### config.mk
export PLATFORM = ihp-sg13g2
export DESIGN_NAME = dm_access_ctrl
export DESIGN_NICKNAME = d
export VERILOG_FILES = /design/src/rtl/dm_access_ctrl.sv
export SDC_FILE = /design/constraint.sdc
export NUM_CORES = 1
export LEC_CHECK = 0
export BUFFER_PORTS_ARGS = -buffer_cell sg13g2_buf_4
export CAP_MARGIN = 20
export CELL_PAD_IN_SITES_DETAIL_PLACEMENT = 1
export CELL_PAD_IN_SITES_GLOBAL_PLACEMENT = 1
export CORE_MARGIN = 20
export CORE_UTILIZATION = 44
export CTS_CLUSTER_DIAMETER = 30
export DETAILED_ROUTE_END_ITERATION = 6
export MAX_ROUTING_LAYER = Metal4
export PLACE_DENSITY_LB_ADDON = 0.1
export SLEW_MARGIN = 10
export SYNTH_ARGS = -nofsm -noshare
export SYNTH_HDL_FRONTEND = slang
export SYNTH_SLANG_ARGS = --single-unit
### constraint.sdc
create_clock -name clk -period 2.6 [get_ports clk]
set_input_delay 0.39 -clock clk [delete_from_list [all_inputs] [get_ports clk]]
set_output_delay 0.39 -clock clk [all_outputs]
set_load 0.02 [all_outputs]
### src/rtl/dm_access_ctrl.sv
// Data-memory access controller: one load/store at a time against a word-wide,
// synchronous-read memory, with read-modify-write for byte and halfword stores.
module dm_access_ctrl #(
   parameter int ADDR_W = 10
) (
   input  logic              clk,
   input  logic              rstn,
   input  logic              req,
   input  logic              we,
   input  logic [1:0]        size,
   input  logic              sext,
   input  logic [31:0]       addr,
   input  logic [31:0]       wdata,
   output logic              busy,
   output logic              done,
   output logic [31:0]       rdata,
   output logic              misalign,
   output logic [ADDR_W-1:0] mem_addr,
   output logic              mem_re,
   output logic              mem_we,
   output logic [31:0]       mem_wdata,
   input  logic [31:0]       mem_rdata,
   output logic [2:0]        fsm_state
);

   typedef enum logic [2:0] {
      IDLE  = 3'd0,
      READ  = 3'd1,
      WAIT  = 3'd2,
      WRITE = 3'd3,
      DONE  = 3'd4
   } state_t;

   state_t      state;
   logic        we_q;
   logic        sext_q;
   logic        fault_q;
   logic [1:0]  size_q;
   logic [1:0]  lane_q;

   logic        fault;
   logic [4:0]  shamt;
   logic [31:0] shifted;
   logic [31:0] lane_mask;
   logic [31:0] merged;
   logic [31:0] load_val;
   logic        unused_addr_bits;

   assign unused_addr_bits = ^addr[31:ADDR_W+2];

   // Reserved size 2'b11 behaves as a word, so size[1] alone selects word rules.
   assign fault = ((size == 2'b01) && addr[0]) || (size[1] && (addr[1:0] != 2'b00));

   assign shamt     = {lane_q, 3'b000};
   assign shifted   = mem_rdata >> shamt;
   assign lane_mask = (size_q == 2'b00) ? (32'h0000_00ff << shamt) : (32'h0000_ffff << shamt);
   // Until the merge, mem_wdata still holds the right-aligned store data.
   assign merged    = (mem_rdata & ~lane_mask) | ((mem_wdata << shamt) & lane_mask);

   always_comb begin
      load_val = shifted;
      case (size_q)
         2'b00:   load_val = {{24{sext_q & shifted[7]}}, shifted[7:0]};
         2'b01:   load_val = {{16{sext_q & shifted[15]}}, shifted[15:0]};
         default: load_val = shifted;
      endcase
   end

   always_ff @(posedge clk or negedge rstn) begin
      if (!rstn) begin
         state     <= IDLE;
         we_q      <= 1'b0;
         sext_q    <= 1'b0;
         fault_q   <= 1'b0;
         size_q    <= 2'b00;
         lane_q    <= 2'b00;
         mem_addr  <= '0;
         mem_wdata <= 32'h0;
         rdata     <= 32'h0;
      end else begin
         case (state)
            IDLE: begin
               if (req) begin
                  we_q      <= we;
                  sext_q    <= sext;
                  size_q    <= size;
                  lane_q    <= addr[1:0];
                  fault_q   <= fault;
                  mem_addr  <= addr[ADDR_W+1:2];
                  mem_wdata <= wdata;
                  if (fault)
                     state <= DONE;
                  else if (we && size[1])
                     state <= WRITE;
                  else
                     state <= READ;
               end
            end
            READ: state <= WAIT;
            WAIT: begin
               if (we_q) begin
                  mem_wdata <= merged;
                  state     <= WRITE;
               end else begin
                  rdata <= load_val;
                  state <= DONE;
               end
            end
            WRITE: state <= DONE;
            DONE:  state <= IDLE;
            default: state <= IDLE;
         endcase
      end
   end

   assign busy      = (state != IDLE);
   assign done      = (state == DONE);
   assign misalign  = (state == DONE) && fault_q;
   assign mem_re    = (state == READ);
   assign mem_we    = (state == WRITE);
   assign fsm_state = state;

endmodule

Word level (Yosys, flattened, before mapping)
Index checks and enable logic that the tools add are counted.
{"block": "op_classes", "eq_ne": 8, "shift": 4, "muxes": 10, "bitwise": 7, "reduce_logical": 13}
{"op": "case mux 32 bit (2 select lines)", "n": 2}
{"op": "two-way mux 32 bit", "n": 3}
{"op": "AND 32 bit", "n": 2}
{"op": "NOT 32 bit", "n": 1}
{"op": "bitwise OR 32 bit", "n": 1}
{"op": "<< shifter 16 x 5 -> 32 bit, first input constant", "n": 1}
{"op": "<< shifter 32 x 5 -> 32 bit", "n": 1}
{"op": "<< shifter 8 x 5 -> 32 bit, first input constant", "n": 1}
{"op": ">> shifter 32 x 5 -> 32 bit", "n": 1}
{"op": "case mux 3 bit (4 select lines)", "n": 1}
{"op": "two-way mux 3 bit", "n": 3}
{"op": "equality test 3 x 2 -> 1 bit, second input constant", "n": 2}
{"op": "equality test 2 x 1 -> 1 bit, second input constant", "n": 2}
{"op": "logical AND 1 bit", "n": 4}
{"op": "!= test 2 bit, second input constant", "n": 2}
{"op": "AND reduction 2 bit", "n": 2}
{"op": "nonzero test 2 bit", "n": 2}
{"op": "equality test 3 x 1 -> 1 bit, second input constant", "n": 1}
{"op": "equality test 3 bit, second input constant", "n": 1}
{"op": "logical NOT 3 bit", "n": 1}
{"op": "AND reduction 3 bit", "n": 1}
{"op": "nonzero test 3 bit", "n": 1}
{"op": "AND 1 bit", "n": 2}
{"op": "logical NOT 2 bit", "n": 1}
{"op": "other kinds (3)", "n": 3}
{"block": "totals", "reg_bits": 84, "inputBits": 103, "out_inout_bits": 82}

Logic depth before layout (Yosys ltp)
Gate-level depths: netlist of the first run.
{"block": "logic_depth", "ltp_word": 7, "ltp_mapped": 8, "ltp_nobuf": 5}

Least setup slack after synthesis of the first run
OpenSTA, ideal clock, no wires.
{"block": "synth_timing", "path_kind": "reg-to-output", "start": "reg state[1] (netlist: fsm_state[1])", "end": "out misalign", "t_arrival_ns": 1.010, "required_time_ns": 2.210, "setup_slack_ns": 1.200, "stages_incl_launch_ff": 6, "path_buffers": 3, "path_cell_list": "dfrbpq_1 -> buf_8 -> buf_2 -> buf_2 -> nor3_1 -> and2_1"}
{"block": "synth_via", "elab_chain_len": 2}
{"element": "start: declaration", "line": "34", "source": "state_t state;"}
{"element": "start signal: assignment", "line": "71", "source": "state <= IDLE;"}
{"element": "start signal: assignment", "line": "92", "source": "state <= DONE;"}
{"element": "start signal: assignment", "line": "94", "source": "state <= WRITE;"}
{"element": "equality test 3 bit"}
{"element": "via done", "line": "15", "source": "output logic done,"}
{"element": "logical AND 1 bit", "line": "118", "source": "assign misalign = (state == DONE) && fault_q;"}
{"element": "end: declaration", "line": "17", "source": "output logic misalign,"}
The timed path passes the listed nets, and every way through them passes these cells.

Worst setup path after layout of the first run
{"block": "layout_timing", "start": "reg lane_q[1]", "end": "reg mem_wdata[21]"}
{"block": "layout_via", "elab_chain_len": 7, "elab_cells_between_ends": 10, "classes_between": "shift: 3; mux: 3; bitwise: 4"}
{"element": "start: declaration", "line": "39", "source": "logic [1:0] lane_q;"}
{"element": "start signal: assignment", "line": "87", "source": "lane_q <= addr[1:0];"}
{"element": "<< shifter 16 x 5 -> 32 bit / << shifter 8 x 5 -> 32 bit (equally long branches)", "line": "56", "source": "assign lane_mask = (size_q == 2'b00) ? (32'h0000_00ff << shamt) : (32'h0000_ffff << shamt);"}
{"element": "two-way mux 32 bit", "line": "56"}
{"element": "NOT 32 bit", "line": "58", "source": "assign merged = (mem_rdata & ~lane_mask) | ((mem_wdata << shamt) & lane_mask);"}
{"element": "AND 32 bit", "line": "58"}
{"element": "bitwise OR 32 bit *", "line": "58"}
{"element": "two-way mux 32 bit *", "line": "101", "source": "if (we_q) begin"}
{"element": "case mux 32 bit (2 select lines) *", "line": "81", "source": "case (state)"}
{"element": "end signal: assignment", "line": "90", "source": "mem_wdata <= wdata;"}
{"element": "end signal: assignment", "line": "102", "source": "mem_wdata <= merged;"}
{"element": "end: declaration", "line": "21", "source": "output logic [31:0] mem_wdata,"}
Mark *: on every way between the ends. The rest lies on a longest branch, timed or not. The select of a mux whose other input is x is not followed.
A chain may end at the register's enable or synchronous reset.

==> results by group, run 1 <==
Timing
  • Finish-stage setup viols: 0
  • Final Hold Fails: 0
  • Fmax: 626.1 MHz
  • Final Slew Violations: 0
  • Worst Max-Slew Pin Slew: roughly 0.57 ns
  • Fin crit period: about 1.6 ns
  • Relative slew slack: 0.7741
  • Max-fanout violation count: 1
  • Final setup TNS: 0 ns
  • Fin crit share: 0.6143
  • RSZ-0062 raised after global routing: false
  • Worst Clk Skew: between 0.004 and 0.005 ns

Critical path
  • Startpoint class of the critical path: flop
  • CP Capture Type: flop
  • Slowest-stage cell, CP: dfrbpq_1
  • Critical Path RT: around 2.8 ns
  • Worst-path fanout max: 8
  • Top cell by count, worst path: buf_1
  • RR Startpoint: lane_q[1]$_DFFE_PN0P_
  • Crit path buf inv count: 4
  • Critical Path Start: lane_q[1]$_DFFE_PN0P_
  • Worst EP arrival: ~1.8 ns
  • Worst path top cell family by delay: buffers and inverters
  • Kind of critical path: flop to flop
  • Slowest cell delay on critical path: 0.30 ns
  • Crit path cell chain: buf_1 > buf_1 > buf_1 > buf_1 > nand2_1 > nand3_1 > nand4_1 > a22oi_1

Die
  • Tap Cells: 0
  • Die width: between 150 and 200 µm
  • Die ar.: approximately 0.034 mm²
  • Die span in y: 185.2 µm
  • Effective utilization at floorplan: 0.4576
  • Boundary pin count: 185
  • Core footprint: ~0.02 mm²
  • Core Rows: 37

Pwr
  • Worst vdd ir: ~0.018 V
  • PD cells: between 600 and 700 mW/mm²
  • Total power draw: ~7.4 mW
  • Leak: ~520 nW

Clocking
  • Clk pin slew, worst setup/hold paths: about 0.03 ns
  • Cts hold-fix bufs: 0
  • Post-CTS Setup Repair Bufs: 0
  • CTS Buf Count: 17
  • H-tree Lvls: 4
  • Worst-Skew Late Latency: 0.30 ns
  • Maximum root-to-sink buffer count: 2
  • Clock Tree Root: buf_8
  • TritonCTS clock tree: done
  • # clock sinks: 84
  • Post-CTS resize count: 0

Yosys
  • Top cells by area, synth: dfrbpq_1, mux2_1, a22oi_1
  • Post-synth top flop: dfrbpq_1
  • Syn avg cell area: around 16 µm²
  • Cells after Synth: 570
  • Count leader, synth: dfrbpq_1
  • Yosys top cell area share: 0.4437
  • Ys Warns: 1
  • Syn nets: around 670
  • Count of state elements after synthesis: 84
  • Register area share after synthesis: 0.4437
  • Synth area leader: dfrbpq_1
  • Mapped cell area: around 0.0093 mm²
  • Synth cell types: 30
  • Post-synth top cells: dfrbpq_1, mux2_1, a22oi_1, o21ai_1, inv_1

Global route
  • Overall Global Routing Usage: 0.1451
  • Initial antenna violation count: 0
  • Metal2 usage: 0.2623
  • Metal3 GRT Util: 0.1656
  • Metal4 track demand over resource: 0.001321
  • First-pass GRT wire length: 39.61 mm
  • GRT busiest layer: Metal2
  • GRT Residual Overflow: 0
  • Largest net degree at the start of global routing: 17
  • Vias in the first global route: 5,311

Cells and area
  • Filler cells: between 1,000 and 1,500
  • Area delta synth->final: 32.41%
  • Ant diodes: 0
  • Nets@finish: 874
  • Design Area, Final: approximately 0.012 mm²
  • Layout cell share with drive strength beyond 1: 0.2420

Routing
  • Detailed Route Iter0 Violations: ~270
  • Router iterations before antenna repair: 4
  • Vias per std cell: around 6.3
  • Wire length on Metal2: ~14 mm
  • Metal3 WL: ~12 mm
  • Antenna viol nets, final: 0
  • Metal4 wire len: 700 µm
  • Average wire per standard cell: around 34 µm
  • DRC violation count after routing: 0
  • Drt total wl: approximately 27 mm
  • Vias: roughly 5,000

Placement
  • DP HPWL: roughly 22 mm
  • RePlAce Congestion: 0.7054
  • Placed inst area: 0.01147 mm²
  • Number of buffers added on ports: approximately 160

Run status
  • Violated checks: max-fanout violations
  • Outcome: finished, violations left

Run
  • Max-cap violation count: 0

Worst hold path
  • HP Start: addr[10]
  • Worst hold path type: input pin to flop
==> cell usage in the layout, fill, tap and decap left out, types with 21 or more instances in the layout <==
| cell type | netlist | final |
|---|---|---|
| buf_4 | 13 | 164 |
| dfrbpq_1 | 84 | 84 |
| buf_1 | 9 | 72 |
| mux2_1 | 57 | 57 |
| inv_1 | 44 | 56 |
| a22oi_1 | 50 | 50 |
| o21ai_1 | 49 | 49 |
| a21oi_1 | 37 | 37 |
| nand2_1 | 34 | 34 |
| nand3_1 | 33 | 33 |
| nand2b_1 | 30 | 30 |
| and2_1 | 21 | 21 |
==> layout make-up <==
class / instances / area [µm²] / share of cell area
sequential: 84 / 4115 / 0.3350
inverter: 45 / 246.8 / 0.02009
clock inverter: 12 / 65.32 / 0.005318
multi-input combinational: 387 / 4204 / 0.3422
timing repair buffer: 236 / 2903 / 0.2363
clock buffer: 17 / 749.3 / 0.06100
==> path summary, 6_finish.rpt <==
check	endpoint	slack [ns]	cells after the start
hold reg to reg	rdata[8]$_DFFE_PN0P_	0.29	2
setup reg to reg	mem_wdata[21]$_DFFE_PN0P_	1.00	8
hold / removal	mem_addr[8]$_DFFE_PN0P_	0.29	2
setup / recovery	mem_wdata[21]$_DFFE_PN0P_	1.00	8
min in group asynchronous	lane_q[0]$_DFFE_PN0P_	0.32	1
max in group asynchronous	mem_wdata[13]$_DFFE_PN0P_	1.57	4
==> state kept, by name, indices dropped and copies added, names as in the netlist <==
register	cells
we_q	1
mem_addr	10
mem_wdata	32
size_q	2
lane_q	2
fault_q	1
sext_q	1
rdata	32
fsm_state	3
==> stage by stage <==
step	instances	worst slack, ns	utilization	hold WS (ns)
floorplan	570	1.200	-	0.2613
global placement	752	0.9661	0.5657	0.2770
detailed placement	752	0.9099	0.5657	0.2815
CTS	781	1.027	0.6059	0.2725
global route	781	0.8794	0.6059	0.2628
finish	781	1.003	0.6059	0.2873
==> cells by family (layout without fill, tap and decap cells) <==
kind of cell | after synthesis | in the layout | share of synthesized area
flip-flops | 84 | 84 | 0.4437
AO/OA/AOI/OAI | 147 | 147 | 0.1592
AND/OR/NAND/NOR | 182 | 182 | 0.1782
buffers and inverters | 99 | 310 | 0.1033
multiplexers | 58 | 58 | 0.1156
==> routing by layer <==
layer | share of wire | vias to the layer above
Metal5 | 0 | -
Metal4 | 0.026 | 0
Metal3 | 0.45 | 108
Metal2 | 0.52 | 2330
Metal1 | - | 2469
==> power by group <==
part           switching [mW]  internal, mW
clock network           0.432         0.934
logic                    1.62          1.48
registers               0.337          2.62
total                    2.39          5.03
==> worst register-to-register path: stages, from the launching register on <==
cell      delay (ns)
dfrbpq_1        0.30
buf_1           0.22
buf_1           0.18
buf_1           0.16
buf_1           0.18
nand2_1         0.08
nand3_1         0.06
nand4_1         0.16
a22oi_1         0.13
No activity file was read; power rests on OpenSTA's default activity.
==> run 2: changes to the inputs <==
CORE_UTILIZATION = 41   (was 44)
clock period = 1.65 ns   (was 2.6 ns; I/O delays follow)
==> run 2 against run 1 <==
Compared with the run above: the flow still finishes with violations (max-fanout violations); global-route usage down 0.60 points; via count up 1.2%; final cell count up 0.90%; critical path type unchanged.
==> results by group, run 2 (same netlist as run 1, synthesis figures left out) <==
Timing
  • Worst Max-Slew Pin Slew: 0.3334 ns (-0.2331 ns)
  • RSZ-0062 raised after global routing: false
  • Relative slew slack: 0.8670 (+0.09297)
  • Worst Clk Skew: 0.006091 ns (+0.001945 ns)
  • Final Slew Violations: 0 (unchanged)
  • Finish-stage setup viols: 0 (unchanged)
  • Max-fanout violation count: 1 (unchanged)
  • Fin crit period: 1.327 ns (-0.2702 ns)
  • Final Hold Fails: 0 (unchanged)
  • Fin crit share: 0.8043 (+0.1899)
  • Final setup TNS: 0 ns (unchanged)
  • Fmax: 753.6 MHz (+20%)

Critical path
  • Worst EP arrival: 1.49 ns (-0.26 ns)
  • Critical Path RT: 1.81 ns (-0.95 ns)
  • Kind of critical path: flop to flop
  • Worst-path fanout max: 8 (unchanged)
  • CP Capture Type: flop
  • Startpoint class of the critical path: flop

Routing
  • Average wire per standard cell: 34.31 µm (+0.31%)
  • Router iterations before antenna repair: 4 (unchanged)
  • Vias: 4,967 (+1.2%)
  • Drt total wl: 27.04 mm (+1.2%)
  • Vias per std cell: 6.303 (+0.32%)
  • Antenna viol nets, final: 0 (unchanged)
  • Detailed Route Iter0 Violations: 325 (+21%)
  • DRC violation count after routing: 0 (unchanged)

Pwr
  • Leak: 637.0 nW (+22%)
  • Worst vdd ir: 0.01068 V (-41%)
  • PD cells: 952.4 mW/mm² (+58%)

Cells and area
  • Area delta synth->final: 33.31%
  • Layout cell share with drive strength beyond 1: 0.2513 (+0.009272)
  • Most frequent cells in the layout: buf_4, dfrbpq_1, buf_1
  • Commonest non-fill, non-tap cell in the layout: buf_4
  • Design Area, Final: 0.01237 mm² (+0.68%)
  • Nets@finish: 881 (+0.80%)
  • Biggest regs: mem_wdata x32, rdata x32, mem_addr x10
  • Ant diodes: 0 (unchanged)

Placement
  • Placed inst area: 0.01155 mm² (+0.73%)
  • RePlAce Congestion: 0.7257 (+2.9%)
  • DP HPWL: 22.17 mm (+1.1%)
  • Number of buffers added on ports: 164 (unchanged)

Global route
  • Initial antenna violation count: 0 (unchanged)
  • Overall Global Routing Usage: 0.1391 (-0.006026)
  • GRT Residual Overflow: 0 (unchanged)
  • First-pass GRT wire length: 40.37 mm (+1.9%)
  • Vias in the first global route: 5,342 (+0.58%)
  • Largest net degree at the start of global routing: 17 (unchanged)

Clocking
  • H-tree Lvls: 4 (unchanged)
  • Clock Tree Root: buf_8
  • TritonCTS clock tree: done
  • CTS Buf Count: 17 (unchanged)
  • Post-CTS resize count: 0 (unchanged)
  • # clock sinks: 84 (unchanged)
  • Clk pin slew, worst setup/hold paths: 0.03 ns (about the same)
  • Cts hold-fix bufs: 0 (unchanged)
  • Post-CTS Setup Repair Bufs: 0 (unchanged)
  • Maximum root-to-sink buffer count: 2 (unchanged)
  • Worst-Skew Late Latency: 0.30 ns (about the same)

Run status
  • Violated checks: max-fanout violations
  • Outcome: finished, violations left

Die
  • Boundary pin count: 185 (unchanged)
  • Tap Cells: 0 (unchanged)
  • Die ar.: 0.03626 mm² (+5.7%)
  • Core footprint: 0.02215 mm² (+9.2%)
  • Core Rows: 39 (+5.4%)
  • Die width: 190.4 µm (+2.8%)
  • Effective utilization at floorplan: 0.4189 (-0.03872)
  • Die span in y: 190.4 µm (+2.8%)

Worst hold path
  • Worst hold path type: input pin to flop

Run
  • Max-cap violation count: 0 (unchanged)
## run 2: stage by stage
| step | cells | hold slack (ns) | utilization | power, mW | setup WS, ns |
|---|---|---|---|---|---|
| final | 788 | 0.1359 | 0.5584 | 11.78 | 0.3230 |
| after global routing | 788 | 0.1025 | 0.5584 | 12.41 | 0.1994 |
| after CTS | 788 | 0.1259 | 0.5584 | 11.86 | 0.3171 |
| after detailed placement | 759 | 0.2874 | 0.5216 | 9.613 | 0.3502 |
| after global placement | 759 | 0.2795 | 0.5216 | 9.462 | 0.3902 |
| after floorplan | 570 | 0.2613 | - | 7.756 | 0.3928 |
## run 2: report_power, final
group / internal, mW / switching, mW / total [mW]
Sequential: 4.13 / 0.551 / 4.68
Clock: 1.47 / 0.708 / 2.18
Combinational: 2.37 / 2.55 / 4.92
Total: 7.97 / 3.81 / 11.8
## run 2: worst max-delay path: stages, from the launching register on
cell and delay (ns):
dfrbpq_1 0.27, buf_1 0.17, buf_2 0.14, buf_1 0.17
nand2_1 0.08, nand3_1 0.06, nand4_1 0.18, a22oi_1 0.12
## run 2: final cells by class
cell class | instances | area [µm²]
fill | 1469 | 9781
multi-input combinational | 387 | 4204
sequential | 84 | 4115
timing repair buffer | 243 | 2987
clock buffer | 17 | 749.3
inverter | 45 | 246.8
clock inverter | 12 | 65.32
## run 2: final timing paths
kind	start	endpoint	slack (ns)	cells past startpoint
worst min-delay path	size[1]	fsm_state[1]$_DFFE_PN0P_	0.14	3
worst max register to register	lane_q[1]$_DFFE_PN0P_	mem_wdata[22]$_DFFE_PN0P_	0.32	7
worst max-delay path	lane_q[1]$_DFFE_PN0P_	mem_wdata[22]$_DFFE_PN0P_	0.32	7
worst min register to register	rdata[12]$_DFFE_PN0P_	rdata[12]$_DFFE_PN0P_	0.29	2
min in group asynchronous	rstn	fsm_state[1]$_DFFE_PN0P_	0.17	1
max in group asynchronous	rstn	rdata[10]$_DFFE_PN0P_	0.98	3
## run 2: routing by layer
layer / vias up / wire length [µm] / GRT usage
Metal5: - / 0 / -
Metal4: 0 / 673 / 0.001484
Metal3: 99 / 12240 / 0.1576
Metal2: 2388 / 14120 / 0.2526
Metal1: 2480 / - / -
==> run 3: changes to the inputs <==
ABC_AREA = 1   (was unset)
CORE_UTILIZATION = 39   (was 41)
clock period = 1.3 ns   (was 1.65 ns; I/O delays follow)
==> run 3 against run 2 <==
Compared with the run above: sequential share of layout area about the same; first-iteration DRC count decreased by 33%; flip-flop and latch count unchanged; the run still ends with max-fanout violations unresolved; setup slack got worse by 0.24 ns; die area about the same; utilization increased by 0.057 points; highest routed layer unchanged; largest power group unchanged; synthesized area decreased by 4.8%; maximum frequency increased by 9.4%; count of clock-buffer cells in the layout unchanged; cell area increased by 0.10%; critical path depth increased by 3; synthesized cell count increased by 11%.
==> results by group, run 3 <==
Run status
  • Outcome: finished, violations left
  • Violated checks: max-fanout violations

Routing
  • Wire length on Metal2: 13.67 mm (-3.2%)
  • Drt total wl: 26.43 mm (-2.3%)
  • Metal3 WL: 12.26 mm (+0.12%)
  • Metal4 wire len: 504 µm (-25%)
  • Detailed Route Iter0 Violations: 219 (-33%)
  • DRC violation count after routing: 0 (unchanged)
  • Antenna viol nets, final: 0 (unchanged)
  • Router iterations before antenna repair: 4 (unchanged)
  • Vias per std cell: 5.770 (-8.5%)
  • Average wire per standard cell: 30.21 µm (-12%)
  • Vias: 5,049 (+1.7%)

Timing
  • Fin Hold WS: 0.06953 ns (-0.06638 ns)
  • Worst Clk Skew: 0.006261 ns (+0.0001709 ns)
  • Setup WS post-layout: 0.08749 ns (-0.2355 ns)
  • Fin crit share: 0.9327 (+0.1284)
  • Final Hold Fails: 0 (unchanged)
  • Fin crit period: 1.213 ns (-0.1145 ns)
  • Worst Max-Slew Pin Slew: 0.2303 ns (-0.1031 ns)
  • Final Slew Violations: 0 (unchanged)
  • Finish-stage setup viols: 0 (unchanged)
  • Relative slew slack: 0.9082 (+0.04113)
  • Max-fanout violation count: 1 (unchanged)
  • Fmax: 824.7 MHz (+9.4%)

Yosys
  • Count leader, synth: a21oi_1
  • Mapped cell area: 0.008834 mm² (-4.8%)
  • Post-synth top cells: a21oi_1, dfrbpq_1, nor2_1, nand2_1
  • Syn avg cell area: 14.02 µm² (-14%)
  • Synth area leader: dfrbpq_1
  • Syn nets: 733 (+8.9%)
  • Count of state elements after synthesis: 84 (unchanged)
  • Top cells by area, synth: dfrbpq_1, a21oi_1, o21ai_1
  • Cells after Synth: 630 (+11%)
  • Yosys top cell area share: 0.4658 (+0.02217)
  • Ys Warns: 1 (unchanged)
  • Register area share after synthesis: 0.4658 (+0.02217)
  • Post-synth top flop: dfrbpq_1
  • Synth cell types: 24 (-20%)

Placement
  • DP HPWL: 22.17 mm (about the same)
  • DP Cell Count: 841 (+11%)
  • Number of buffers added on ports: 164 (unchanged)
  • RePlAce Congestion: 0.7322 (+0.90%)
  • DP Worst Slack: -0.0005569 ns (-0.3508 ns)

Clocking
  • CTS Buf Count: 17 (unchanged)
  • Maximum root-to-sink buffer count: 2 (unchanged)
  • TritonCTS clock tree: done
  • # clock sinks: 84 (unchanged)
  • Worst-Skew Late Latency: 0.30 ns (about the same)
  • Cts hold-fix bufs: 0 (unchanged)
  • Clk pin slew, worst setup/hold paths: 0.03 ns (about the same)
  • H-tree Lvls: 4 (unchanged)
  • Clock Tree Root: buf_8

Pwr
  • Worst vdd ir: 0.01642 V (+54%)
  • Leak: 616.8 nW (-3.2%)
  • Psw: 4.978 mW (+31%)
  • Reg power frac: 0.392 (-0.005)
  • Net Sw Frac: 0.3360 (+0.01290)
  • Internal power: 9.836 mW (+23%)
  • Comb pwr share: 0.422 (+0.004)
  • PD cells: 1197 mW/mm² (+26%)
  • Clock share of power: 0.186 (about the same)

Die
  • Die span in y: 190.5 µm (about the same)
  • Tap Cells: 0 (unchanged)
  • Boundary pin count: 185 (unchanged)
  • Die width: 190.5 µm (about the same)
  • Core Rows: 39 (unchanged)
  • Effective utilization at floorplan: 0.3989 (-0.01999)
  • Core footprint: 0.02215 mm² (unchanged)
  • Die ar.: 0.03629 mm² (about the same)

Global route
  • Vias in the first global route: 5,575 (+4.4%)
  • Overall Global Routing Usage: 0.1359 (-0.003224)
  • GRT Residual Overflow: 0 (unchanged)
  • Largest net degree at the start of global routing: 17 (unchanged)
  • Initial antenna violation count: 0 (unchanged)
  • First-pass GRT wire length: 39.89 mm (-1.2%)

Critical path
  • Kind of critical path: flop to flop
  • CP Capture Type: flop
  • Startpoint class of the critical path: flop
  • Worst EP arrival: 1.38 ns (-0.11 ns)
  • Critical Path RT: 1.47 ns (-0.34 ns)
  • Slowest cell delay on critical path: 0.19 ns (-0.08 ns)
  • Crit path cell chain: buf_2 > nor2_2 > nand2_2 > nor2b_2 > a21oi_1 > buf_4 > buf_2 > buf_2 > a21oi_1 > a21oi_1
  • Worst-path fanout max: 6 (-2)
  • Slowest-stage cell, CP: dfrbpq_1

Cells and area
  • Nets@finish: 968 (+9.9%)
  • Finished Layout Cells: 875 (+11%)
  • Ant diodes: 0 (unchanged)
  • Most frequent cells in the layout: buf_4, a21oi_1, dfrbpq_1
  • Biggest regs: mem_wdata x32, rdata x32, mem_addr x10
  • Area delta synth->final: 40.13%
  • Commonest non-fill, non-tap cell in the layout: buf_4
  • Layout cell share with drive strength beyond 1: 0.2697 (+0.01845)

Run
  • Max-cap violation count: 0 (unchanged)

Worst hold path
  • Worst hold path type: input pin to flop
==> run 3: cell types whose count changed in the layout (fill, tap and decap cells not counted), moves of 23 or more <==
cell | before | now
a21oi_1 | 37 | 108
nor2_1 | 12 | 73
mux2_1 | 57 | 13
nand2_1 | 34 | 71
a22oi_1 | 50 | 17
buf_2 | 6 | 29
==> run 3: kinds of logic after synthesis <==
family,share of synthesized area
flip-flops,0.4658
AND/OR/NAND/NOR,0.2173
buffers and inverters,0.09407
multiplexers,0.02670
AO/OA/AOI/OAI,0.1961
==> run 3: per-stage QoR <==
stage | setup TNS (ns) | utilization | total power, mW | cell area [µm²]
floorplan | 0 | - | 9.199 | 8834
global placement | 0 | 0.5179 | 11.81 | 11470
detailed placement | -0.0005569 | 0.5179 | 11.99 | 11470
CTS | 0 | 0.5547 | 14.82 | 12290
global route | -0.02777 | 0.5589 | 15.70 | 12380
finish | 0 | 0.5589 | 14.82 | 12380
==> run 3: critical path: cells and delay by family, from the launching register on <==
family,cells,cell delay (ns)
buffers and inverters,4,0.42
AO/OA/AOI/OAI,3,0.23
flip-flops,1,0.19
AND/OR/NAND/NOR,3,0.23
==> run 3: cell type report <==
| cell class | instances | area [µm²] |
|---|---|---|
| Clock buffer | 17 | 749.3 |
| Clock inverter | 12 | 65.32 |
| Fill cell | 1548 | 9769 |
| Inverter | 67 | 388.3 |
| Multi-Input combinational cell | 438 | 3894 |
| Sequential cell | 84 | 4115 |
| Timing Repair Buffer | 257 | 3168 |
==> run 3: worst paths after layout <==
check / slack, ns / endpoint / start / cells after the start
max in group asynchronous: 0.70 / rdata[31]$_DFFE_PN0P_ / rstn / 3
min reg2reg: 0.30 / rdata[6]$_DFFE_PN0P_ / rdata[6]$_DFFE_PN0P_ / 2
max reg2reg: 0.09 / mem_wdata[25]$_DFFE_PN0P_ / fsm_state[0]$_DFFE_PN0P_ / 10
min in group asynchronous: 0.23 / fsm_state[1]$_DFFE_PN0P_ / rstn / 2
min: 0.07 / sext_q$_DFFE_PN0P_ / sext / 3
max: 0.09 / mem_wdata[25]$_DFFE_PN0P_ / fsm_state[0]$_DFFE_PN0P_ / 10
==> run 3: timing repair <==
| item | in CTS | in global routing |
|---|---|---|
| pin swaps | 1 | 0 |
| gates resized for setup | 0 | 20 |
| endpoints found under the setup margin | 2 | 55 |
| setup buffers | 0 | 5 |
==> run 3: power groups by stage <==
stage / sequential [mW] / clock (mW) / combinational, mW
6_report: 5.81 / 2.75 / 6.26
5_1_grt: 5.93 / 2.90 / 6.87
4_1_cts: 5.82 / 2.79 / 6.21
3_5_place_dp: 5.83 / 0 / 6.16
3_3_place_gp: 5.81 / 0 / 6.00
2_1_floorplan: 6.32 / 0 / 2.88
==> run 3: layer usage <==
layer | global-route usage | vias up | share of wire
Metal1 | - | 2623 | -
Metal2 | 0.2382 | 2337 | 0.52
Metal3 | 0.1599 | 89 | 0.46
Metal4 | 0.002226 | 0 | 0.019
Metal5 | - | - | 0
